$ cat src/rtl/regb_fifo_serializer_pkg.sv
`default_nettype none
// +----------------------------------------------------------------------------+
// | regb_fifo_serializer_pkg : shared FSM encodings for the FIFO serializer     |
// | Rev 1.0                                                                     |
// +----------------------------------------------------------------------------+
package regb_fifo_serializer_pkg;

    typedef logic [1:0] state_t;

    localparam state_t ST_IDLE = 2'd0;
    localparam state_t ST_DATA = 2'd1;
    localparam state_t ST_PAR  = 2'd2;

endpackage : regb_fifo_serializer_pkg
`default_nettype wire

$ cat src/rtl/regb_fifo_serializer.sv
`default_nettype none
// +----------------------------------------------------------------------------+
// | regb_fifo_serializer : pops words from the register FIFO output stage and   |
// | streams them bit-serially (optional even parity) over valid/ready.          |
// | Rev 1.0                                                                     |
// +----------------------------------------------------------------------------+
module regb_fifo_serializer
    import regb_fifo_serializer_pkg::*;
#(
    parameter int WIDTH     = 8,
    parameter bit MSB_FIRST = 1'b1,
    parameter bit PARITY_EN = 1'b0
)(
    input  logic             clk,
    input  logic             res_n,
    input  logic [WIDTH-1:0] fifo_data,
    input  logic             fifo_empty_n,
    output logic             fifo_shift_out,
    output logic             ser_data,
    output logic             ser_valid,
    input  logic             ser_ready,
    output logic             ser_last,
    output logic             busy
);

    localparam int              CW         = $clog2(WIDTH);
    localparam logic [CW-1:0]   c_CNT_LOAD = CW'(WIDTH - 1);
    localparam logic [CW-1:0]   c_CNT_ONE  = CW'(1);

    state_t             r_state;
    logic [WIDTH-1:0]   r_shreg;
    logic [CW-1:0]      r_bit_cnt;
    logic               r_par;

    logic               w_idle;
    logic               w_data_st;
    logic               w_par_st;
    logic               w_cnt_zero;
    logic               w_out_bit;
    logic [WIDTH-1:0]   w_shifted;

    assign w_idle     = (r_state == ST_IDLE);
    assign w_data_st  = (r_state == ST_DATA);
    assign w_par_st   = (r_state == ST_PAR);
    assign w_cnt_zero = (r_bit_cnt == '0);

    // The output end of the shift register depends on bit order; vacated bits fill with 0.
    assign w_out_bit = MSB_FIRST ? r_shreg[WIDTH-1] : r_shreg[0];
    assign w_shifted = MSB_FIRST ? {r_shreg[WIDTH-2:0], 1'b0} : {1'b0, r_shreg[WIDTH-1:1]};

    // Popping on the final transfer of a word lets the next word follow without a bubble.
    assign fifo_shift_out = fifo_empty_n &
                            (w_idle |
                             (w_data_st & ser_ready & w_cnt_zero & !PARITY_EN) |
                             (w_par_st & ser_ready));

    assign ser_valid = w_data_st | w_par_st;
    assign ser_data  = (w_data_st & w_out_bit) | (w_par_st & r_par);
    assign ser_last  = (w_data_st & w_cnt_zero & !PARITY_EN) | w_par_st;
    assign busy      = !w_idle;

    always_ff @(posedge clk or negedge res_n) begin
        if (!res_n) begin
            r_state   <= ST_IDLE;
            r_shreg   <= '0;
            r_bit_cnt <= '0;
            r_par     <= 1'b0;
        end else if (fifo_shift_out) begin
            r_state   <= ST_DATA;
            r_shreg   <= fifo_data;
            r_bit_cnt <= c_CNT_LOAD;
            r_par     <= ^fifo_data;
        end else begin
            case (r_state)
                ST_IDLE: begin
                    r_state <= ST_IDLE;
                end
                ST_DATA: begin
                    if (ser_ready) begin
                        if (!w_cnt_zero) begin
                            r_shreg   <= w_shifted;
                            r_bit_cnt <= r_bit_cnt - c_CNT_ONE;
                        end else if (PARITY_EN) begin
                            r_state <= ST_PAR;
                        end else begin
                            r_state <= ST_IDLE;
                        end
                    end
                end
                ST_PAR: begin
                    if (ser_ready) begin
                        r_state <= ST_IDLE;
                    end
                end
                default: begin
                    r_state <= ST_IDLE;
                end
            endcase
        end
    end

endmodule : regb_fifo_serializer
`default_nettype wire
$ cat config.mk
export PLATFORM = asap7
export DESIGN_NAME = regb_fifo_serializer
export DESIGN_NICKNAME = d
export VERILOG_FILES = /design/src/rtl/regb_fifo_serializer_pkg.sv /design/src/rtl/regb_fifo_serializer.sv
export SDC_FILE = /design/constraint.sdc
export NUM_CORES = 1
export LEC_CHECK = 0
export BUFFER_PORTS_ARGS = -buffer_cell BUFx4_ASAP7_75t_R
export CORE_MARGIN = 1
export CORE_UTILIZATION = 55
export CORNER = BC
export CTS_CLUSTER_SIZE = 25
export DETAILED_ROUTE_END_ITERATION = 16
export HOLD_SLACK_MARGIN = 8.0
export PLACE_DENSITY = 0.79
export SLEW_MARGIN = 20
export SYNTH_ARGS = -nofsm -noshare
export SYNTH_HDL_FRONTEND = slang
export SYNTH_SLANG_ARGS = --single-unit
$ cat constraint.sdc
# times in ps, capacitances in fF
create_clock -name clk -period 190 [get_ports clk]
set_input_delay 19 -clock clk [delete_from_list [all_inputs] [get_ports clk]]
set_output_delay 19 -clock clk [all_outputs]
set_load 2 [all_outputs]
=== After elaboration in Yosys (flattened, before gate mapping) ===
Cells that the tools add are included.

* Bits in registers: 14
* Bits in latches: 0
* Bits in writable memories: 0
* Bits in read-only memories: 0
* Output and inout port bits: 5
* Memories kept: 0

* Add/sub/neg operators: 1
* $mul: 0
* Div/mod/pow operators: 0
* Order comparisons: 0
* Equal/unequal tests: 6
* Shift-type cells: 0
* Muxes and demuxes: 13
* Bitwise logic cells: 12
* Reduce and logical (&&, ||, !) cells: 8

{| class="wikitable"
|+ Operators by type and width
! operator !! number
|-
| two-way mux 8 bit || 4
|-
| two-way mux 3 bit || 4
|-
| two-way mux 2 bit || 4
|-
| XOR reduction 8 bit || 1
|-
| AND 1 bit || 7
|-
| != test 3 bit, second input constant || 2
|-
| AND reduction 3 bit || 2
|-
| OR 1 bit || 5
|-
| one-hot mux 2 bit (2 select lines) || 1
|-
| nonzero test 2 bit || 2
|-
| logical NOT 3 bit || 1
|-
| != test 3 x 2 -> 1 bit, second input constant || 1
|-
| subtractor 3 x 1 -> 3 bit, second input constant || 1
|-
| == test 2 x 1 -> 1 bit, second input constant || 1
|-
| == test 2 bit, second input constant || 1
|-
| logical NOT 2 bit || 1
|-
| != test 2 bit, second input constant || 1
|-
| logical NOT 1 bit || 1
|}

=== Longest topological paths before layout ===
Gate-level depths: netlist of run 1.

* Word-level depth: 8
* Gate-level depth with buffers: 7
* Mapped depth without buffers: 4

=== Worst setup path after synthesis of run 1 ===
OpenSTA, ideal clock, no wires.

* Kind: register to register
* From: register r_bit_cnt[0]
* To: register r_bit_cnt[1]
* Setup time: 14.7 ps
* Arrival: 143.1 ps
* Data required time: 175.3 ps
* Setup slack: 32.2 ps
* Cell stages (with the launch flop): 5
* Period minus slack after synthesis: 157.8 ps
* Cells stage by stage: DFFASRHQNx1 BUFx6f NAND3x1 AND5x1 OR4x1

* Longest elaborated chain between the ends: 7

{| class="wikitable"
|+ RTL lines
! item !! RTL line !! RTL
|-
| start: declaration || regb_fifo_serializer.sv:32 || <nowiki>logic [CW-1:0] r_bit_cnt;</nowiki>
|-
| start signal: assignment || regb_fifo_serializer.sv:71 || <nowiki>r_bit_cnt <= c_CNT_LOAD;</nowiki>
|-
| start signal: assignment || regb_fifo_serializer.sv:82 || <nowiki>r_bit_cnt <= r_bit_cnt - c_CNT_ONE;</nowiki>
|-
| logical NOT 3 bit || regb_fifo_serializer.sv:45 || <nowiki>assign w_cnt_zero = (r_bit_cnt == '0);</nowiki>
|-
| AND 1 bit || regb_fifo_serializer.sv:54 || <nowiki>(w_data_st & ser_ready & w_cnt_zero & !PARITY_EN) |</nowiki>
|-
| OR 1 bit || regb_fifo_serializer.sv:53 || <nowiki>(w_idle |</nowiki>
|-
| OR 1 bit || regb_fifo_serializer.sv:54 ||
|-
| AND 1 bit || regb_fifo_serializer.sv:52 || <nowiki>assign fifo_shift_out = fifo_empty_n &</nowiki>
|-
| != test 2 bit (no line) / nonzero test 2 bit (equally long branches) || - ||
|-
| AND reduction 3 bit (no line) || - ||
|}

Parallel ways exist; a longest one is shown, timed or not. The select of a mux whose other input is x is not followed.
A chain may end at the register's enable or synchronous reset.

=== Worst setup path in the final report of run 1 ===
* From: register r_bit_cnt[1]
* To: output port fifo_shift_out

* Longest elaborated chain between the ends: 5

{| class="wikitable"
|+ RTL lines
! item !! RTL line !! RTL
|-
| logical NOT 3 bit || regb_fifo_serializer.sv:45 ||
|-
| AND 1 bit || regb_fifo_serializer.sv:54 ||
|-
| OR 1 bit || regb_fifo_serializer.sv:53 ||
|-
| OR 1 bit || regb_fifo_serializer.sv:54 ||
|-
| AND 1 bit || regb_fifo_serializer.sv:52 ||
|-
| end: declaration || regb_fifo_serializer.sv:18 || <nowiki>output logic fifo_shift_out,</nowiki>
|}

No other way between the ends.

==> impl_metrics.ini, run 1 <==
[run_status]
status = complete, no violations

[placement]
dpl_cell_area_um2 = 15.92
dpl.hpwl_um = 177.7
routabilityCongestion = 0.4794
portBuffers = 16
placed_cells = 140

[setup_path]
critPathMaxFanout = 5
r2r_end = r_shreg[5]$_DFFE_PN0P_
worstPathRequired_ps = 171
ff2ff_setup_slack_ps = 25
start_kind = flop
rr_worst_depth = 3
critPathKind = flop to output port
critPathArrivalTime_ps = 166
cp-startpoint = r_bit_cnt[1]$_DFFE_PN0P_
end_kind = output port
timing.rr.start = r_state[0]$_DFFE_PN0P_

[cts]
clk_latency_ps = 30
cts_max_level = 1
cts_tree = done
cts_made_buffers = 3
clockRootBuffer = BUFx2
cts_max_path_buffers = 2
clock-sinks = 12
clk_pin_slew_ps = 17

[timing]
setup_viol = 0
finalMaxSlewViolations = 0
clock_skew_ps = 2.081
fin_crit_sh = 0.9717
slew_headroom = 0.8043
clock.fmax_mhz = 5417
period_minus_slack_ps = 184.6
finalHoldViolations = 0
rsz0062_at_grt = no
tightest_slew_ps = 62.61
setup_tns_ps = 0

[min_path]
min_path_cells = 3
worst_hold_path.endpoint = r_state[0]$_DFFE_PN0P_
hp-start = fifo_empty_n
min_path_type = input port to flop

[power]
peakVddDrop_v = 0.01386
p_per_area_mw_per_mm2 = 34730
power_leakage_nw = 8.983
p_total_mw = 0.5823

[detailed_routing]
num_vias = 904
viasPerCell = 6.067
drc_errors = 0
drtIter0Drc = 15
wl_per_cell_um = 1.564
drtPass1Iterations = 3
drt-total-wl_um = 233
ant_nets = 0

[global_routing]
grt_pass1_wl_um = 399
grt_pass1_vias = 920
grt_max_degree = 15
gr-usage-all-layers = 0.06539
overflow = 0

[yosys]
yosys_warnings = 1
synth_top_area_share = 0.3436
synth_fa_ha_area_frac = 0
synth-simple-area-share = 0.1233
ys_ff_latch = 12
syn_area_um2 = 13.24
synth_cell_types = 20
syn-instance-count = 83
ys_top_cells_by_area = DFFASRHQNx1 34%, AO31x2 26%, OA211x2 7.0%, OR4x1 6.2%, BUFx6f 4.4%
ys_seq_area_frac = 0.3436
synth_comb_area_leader = compound AO/OA/AOI/OAI gates
yosys.area.top_type = DFFASRHQNx1
synth-compound-area-share = 0.3998
synth-xor-area-share = 0
avgSynthCellArea_um2 = 0.1595

[floorplan]
num_rows = 17
initial_utilization = 0.5935
die-area_um2 = 47.69
coreArea_um2 = 22.31
chipHeight_um = 6.906
die_w_um = 6.906
io_pins = 17

[final_layout]
drive_gt1_frac = 0.5217
final_cells = 149
antenna_cells = 0
nets = 129
syn_to_final_growth_pct = 26.65
finalInstanceArea_um2 = 16.77

[flow_run]
max-cap-violations = 0
-- cell usage in the layout (no fill, tap or decap), types with 3 or more instances in the layout --
master and n:
INVx1 11, BUFx3 10, TIEHIx1 12, OA211x2 8, DFFASRHQNx1 12, AO31x2 15
OR4x1 8, BUFx4 16, BUFx2 5, OAI21x1 3
-- layer usage --
metal,up-vias,wire [um],GRT usage
M6,0,0,0
M1,354,-,-
M5,0,10,0.03327
M7,-,0,0
M4,14,20,0.02316
M2,486,77,0.1276
M3,50,125,0.1352
-- critical path: stages, from the launching register on --
cell and delay (ps):
DFFASRHQNx1 49, AND4x1 30, OAI21x1 25, INVx5 10, BUFx4 19
-- power breakdown --
part | internal, mW | switching, mW | total (mW)
Combinational | 0.189 | 0.156 | 0.345
Sequential | 0.160 | 0.0250 | 0.185
Clock | 0.0214 | 0.0309 | 0.0523
-- sequential cells by signal, indices dropped and copies added, names as in the netlist --
register and count:
r_bit_cnt 3, r_shreg 8, r_state 1
-- per-stage QoR --
step | utilization | setup slack [ps] | hold WS, ps
2_1_floorplan | - | 32.23 | 2.097
3_3_place_gp | 0.7137 | 24.45 | 28.44
3_5_place_dp | 0.7137 | 21.30 | 28.52
4_1_cts | 0.7392 | 1.409 | 9.356
5_1_grt | 0.7516 | 0.3895 | 8.942
6_report | 0.7516 | 5.382 | 9.137
-- cells in the mapped netlist --
cell	count
OAI21x1	3
NAND3x1	1
DFFASRHQNx1	12
INVx5	1
INVx1	12
AND3x1	1
BUFx2	7
NOR2x1	2
OA31x2	1
AOI21x1	1
OA211x2	8
AO31x2	15
AO21x1	2
OR4x1	8
TIEHIx1	1
BUFx6f	4
AND5x1	1
OR3x1	1
AND2x2	1
AND4x1	1
-- layout make-up --
type / count / area [um^2]
flip-flops and latches: 12 / 4.549
tie cells: 12 / 0.5249
repair buffers: 29 / 2.799
multi-input cells: 46 / 7.042
inverters: 13 / 0.6415
fillers: 122 / 5.540
clock buffers: 3 / 0.2187
well taps: 34 / 0.9914
-- worst max-delay path by stage --
stage,end,slack (ps),depth (start not counted)
6_report,fifo_shift_out,5,4
5_1_grt,fifo_shift_out,0.4,4
4_1_cts,ser_last,1,4
3_5_place_dp,r_shreg[3]$_DFFE_PN0P_,21,4
3_3_place_gp,r_shreg[4]$_DFFE_PN0P_,24,4
2_1_floorplan,r_bit_cnt[1]$_DFFE_PN0P_,32,4
-- timing repair --
| action | CTS | global route |
|---|---|---|
| setup buffers | 2 | 2 |
| hold endpoints to repair | 12 | 0 |
| setup endpoints to repair | 3 | 3 |
| gates resized for setup | 2 | 1 |
| pin swaps | 0 | 1 |
| hold buffers | 2 | 0 |
-- logic make-up after synthesis --
kind of cell           count (synthesis)
AOI/OAI and AO/OA                     30
buffers and inverters                 24
DFF                                   12
other                                  1
and+or+nand+nor                       16
Note: power is estimated with default switching activity, not from simulation.
==> run 2, diff against run 1 <==
CORE_MARGIN = 2   (was 1)
TNS_END_PERCENT = 5   (was not set)
==> run 2 against run 1 <==
Effect of this change: count of clock-buffer cells in the layout rose by 1; first-iteration DRC count grew 20%; clock power grew 49%; power increased by 1.2%.
==> impl_metrics.ini, run 2 (synthesized netlist as in run 1, its figures left out) <==
[run_status]
status = complete, no violations

[setup_path]
critPathKind = flop to output port
ff2ff_setup_slack_ps = 21
critPathMaxFanout = 4
worstPathRequired_ps = 171
critPathArrivalTime_ps = 165
end_kind = output port
rr_worst_depth = 5
r2r_end = r_shreg[5]$_DFFE_PN0P_
timing.rr.start = r_bit_cnt[2]$_DFFE_PN0P_
start_kind = flop

[timing]
clock_skew_ps = 1.828
finalHoldViolations = 0
setup_viol = 0
setup_tns_ps = 0
fin_crit_sh = 0.9672
slew_headroom = 0.8452
clock.fmax_mhz = 5441
layout_setup_ws_ps = 6.226
tightest_slew_ps = 49.54
period_minus_slack_ps = 183.8
whs_ps = 16.36
finalMaxSlewViolations = 0

[global_routing]
overflow = 0
gr-usage-all-layers = 0.04120
grt_pass1_wl_um = 413
grt_pass1_vias = 858
grt_max_degree = 16

[placement]
dpl_cell_area_um2 = 15.92
pre_cts_ws_ps = 27.05
routabilityCongestion = 0.5016
portBuffers = 16
dpl.hpwl_um = 191.4

[detailed_routing]
drc_errors = 0
ant_nets = 0
viasPerCell = 6.060
num_vias = 903
drtPass1Iterations = 3
drtIter0Drc = 18
drt-total-wl_um = 258
wl_per_cell_um = 1.732

[floorplan]
chipHeight_um = 8.906
die_w_um = 8.906
die-area_um2 = 79.32
num_rows = 17
coreArea_um2 = 22.06
io_pins = 17
initial_utilization = 0.6001

[final_layout]
final_util = 0.7640
mostFrequentLayoutCell = BUFx4
fillerInstances = 117
top_register = r_shreg
finalInstanceArea_um2 = 16.85
antenna_cells = 0
top_regs = r_shreg x8, r_bit_cnt x3, r_state x1
multiInputGateArea_um2 = 7.042
register_area_um2 = 4.549
mostFrequentLayoutCells = 16 x BUFx4, 15 x AO31x2, 12 x INVx1, 12 x DFFASRHQNx1, 12 x TIEHIx1
drive_gt1_frac = 0.5130
nets = 128
syn_to_final_growth_pct = 27.31
largest_reg_flops = 8

[min_path]
min_path_type = input port to asynchronous set/reset pin

[cts]
clockRootBuffer = BUFx2
cts_max_path_buffers = 2
clk_pin_slew_ps = 18
clock-sinks = 12
clk_latency_ps = 30
cts_tree = done
cts_made_buffers = 3
cts_max_level = 1

[power]
p_per_area_mw_per_mm2 = 34970
peakVddDrop_v = 0.01266
power_leakage_nw = 9.240

[flow_run]
max-cap-violations = 0
## run 2: layer usage
metal	routed length (um)	GRT usage	vias up
M7	0	0	-
M6	0	0	0
M5	12	0.01832	0
M4	21	0.02067	15
M3	131	0.08183	41
M2	93	0.08045	494
M1	-	-	353
## run 2: timing repair
item                                    4_1_cts  5_1_grt
pin swaps                                     0        1
hold endpoints to repair                     13        0
gates resized for setup                       1        3
setup buffers                                 0        2
gates cloned                                  0        0
hold buffers                                  3        0
endpoints found under the setup margin        2        2
## run 2: through the flow
stage / power [mW] / std cells
4_1_cts: 0.5814 / 147
5_1_grt: 0.6077 / 149
3_5_place_dp: 0.5016 / 140
3_3_place_gp: 0.4983 / 140
6_report: 0.5894 / 149
2_1_floorplan: 0.4622 / 94
## run 2: worst max-delay path, cell delays in order (launching register included)
cell,delay [ps]
DFFASRHQNx1,56
AND4x1,32
OAI21x1,18
INVx5,9
BUFx4,19
## run 2: worst max path at each step
stage	startpoint	endpoint	depth (start not counted)
2_1_floorplan	r_bit_cnt[0]$_DFFE_PN0P_	r_bit_cnt[1]$_DFFE_PN0P_	4
3_3_place_gp	r_bit_cnt[0]$_DFFE_PN0P_	ser_last	4
3_5_place_dp	r_bit_cnt[0]$_DFFE_PN0P_	ser_last	4
4_1_cts	r_bit_cnt[2]$_DFFE_PN0P_	fifo_shift_out	4
5_1_grt	r_state[0]$_DFFE_PN0P_	ser_last	4
6_report	r_bit_cnt[2]$_DFFE_PN0P_	fifo_shift_out	4
## run 2: area by class of cell
type                            instances  share of cell area
Sequential cell                        12              0.2699
Clock buffer                            4             0.02336
Timing Repair Buffer                   28              0.1618
Inverter                               13             0.03720
Multi-Input combinational cell         46              0.4178
Tap cell                               34             0.05882
Tie cell                               12             0.03114
## run 2: where the power goes
| group | internal [mW] | total (mW) | leakage (nW) | switching, mW |
|---|---|---|---|---|
| Sequential | 0.160 | 0.192 | 1.44 | 0.0320 |
| Combinational | 0.173 | 0.320 | 7.52 | 0.147 |
| Clock | 0.0448 | 0.0778 | 0.283 | 0.0330 |
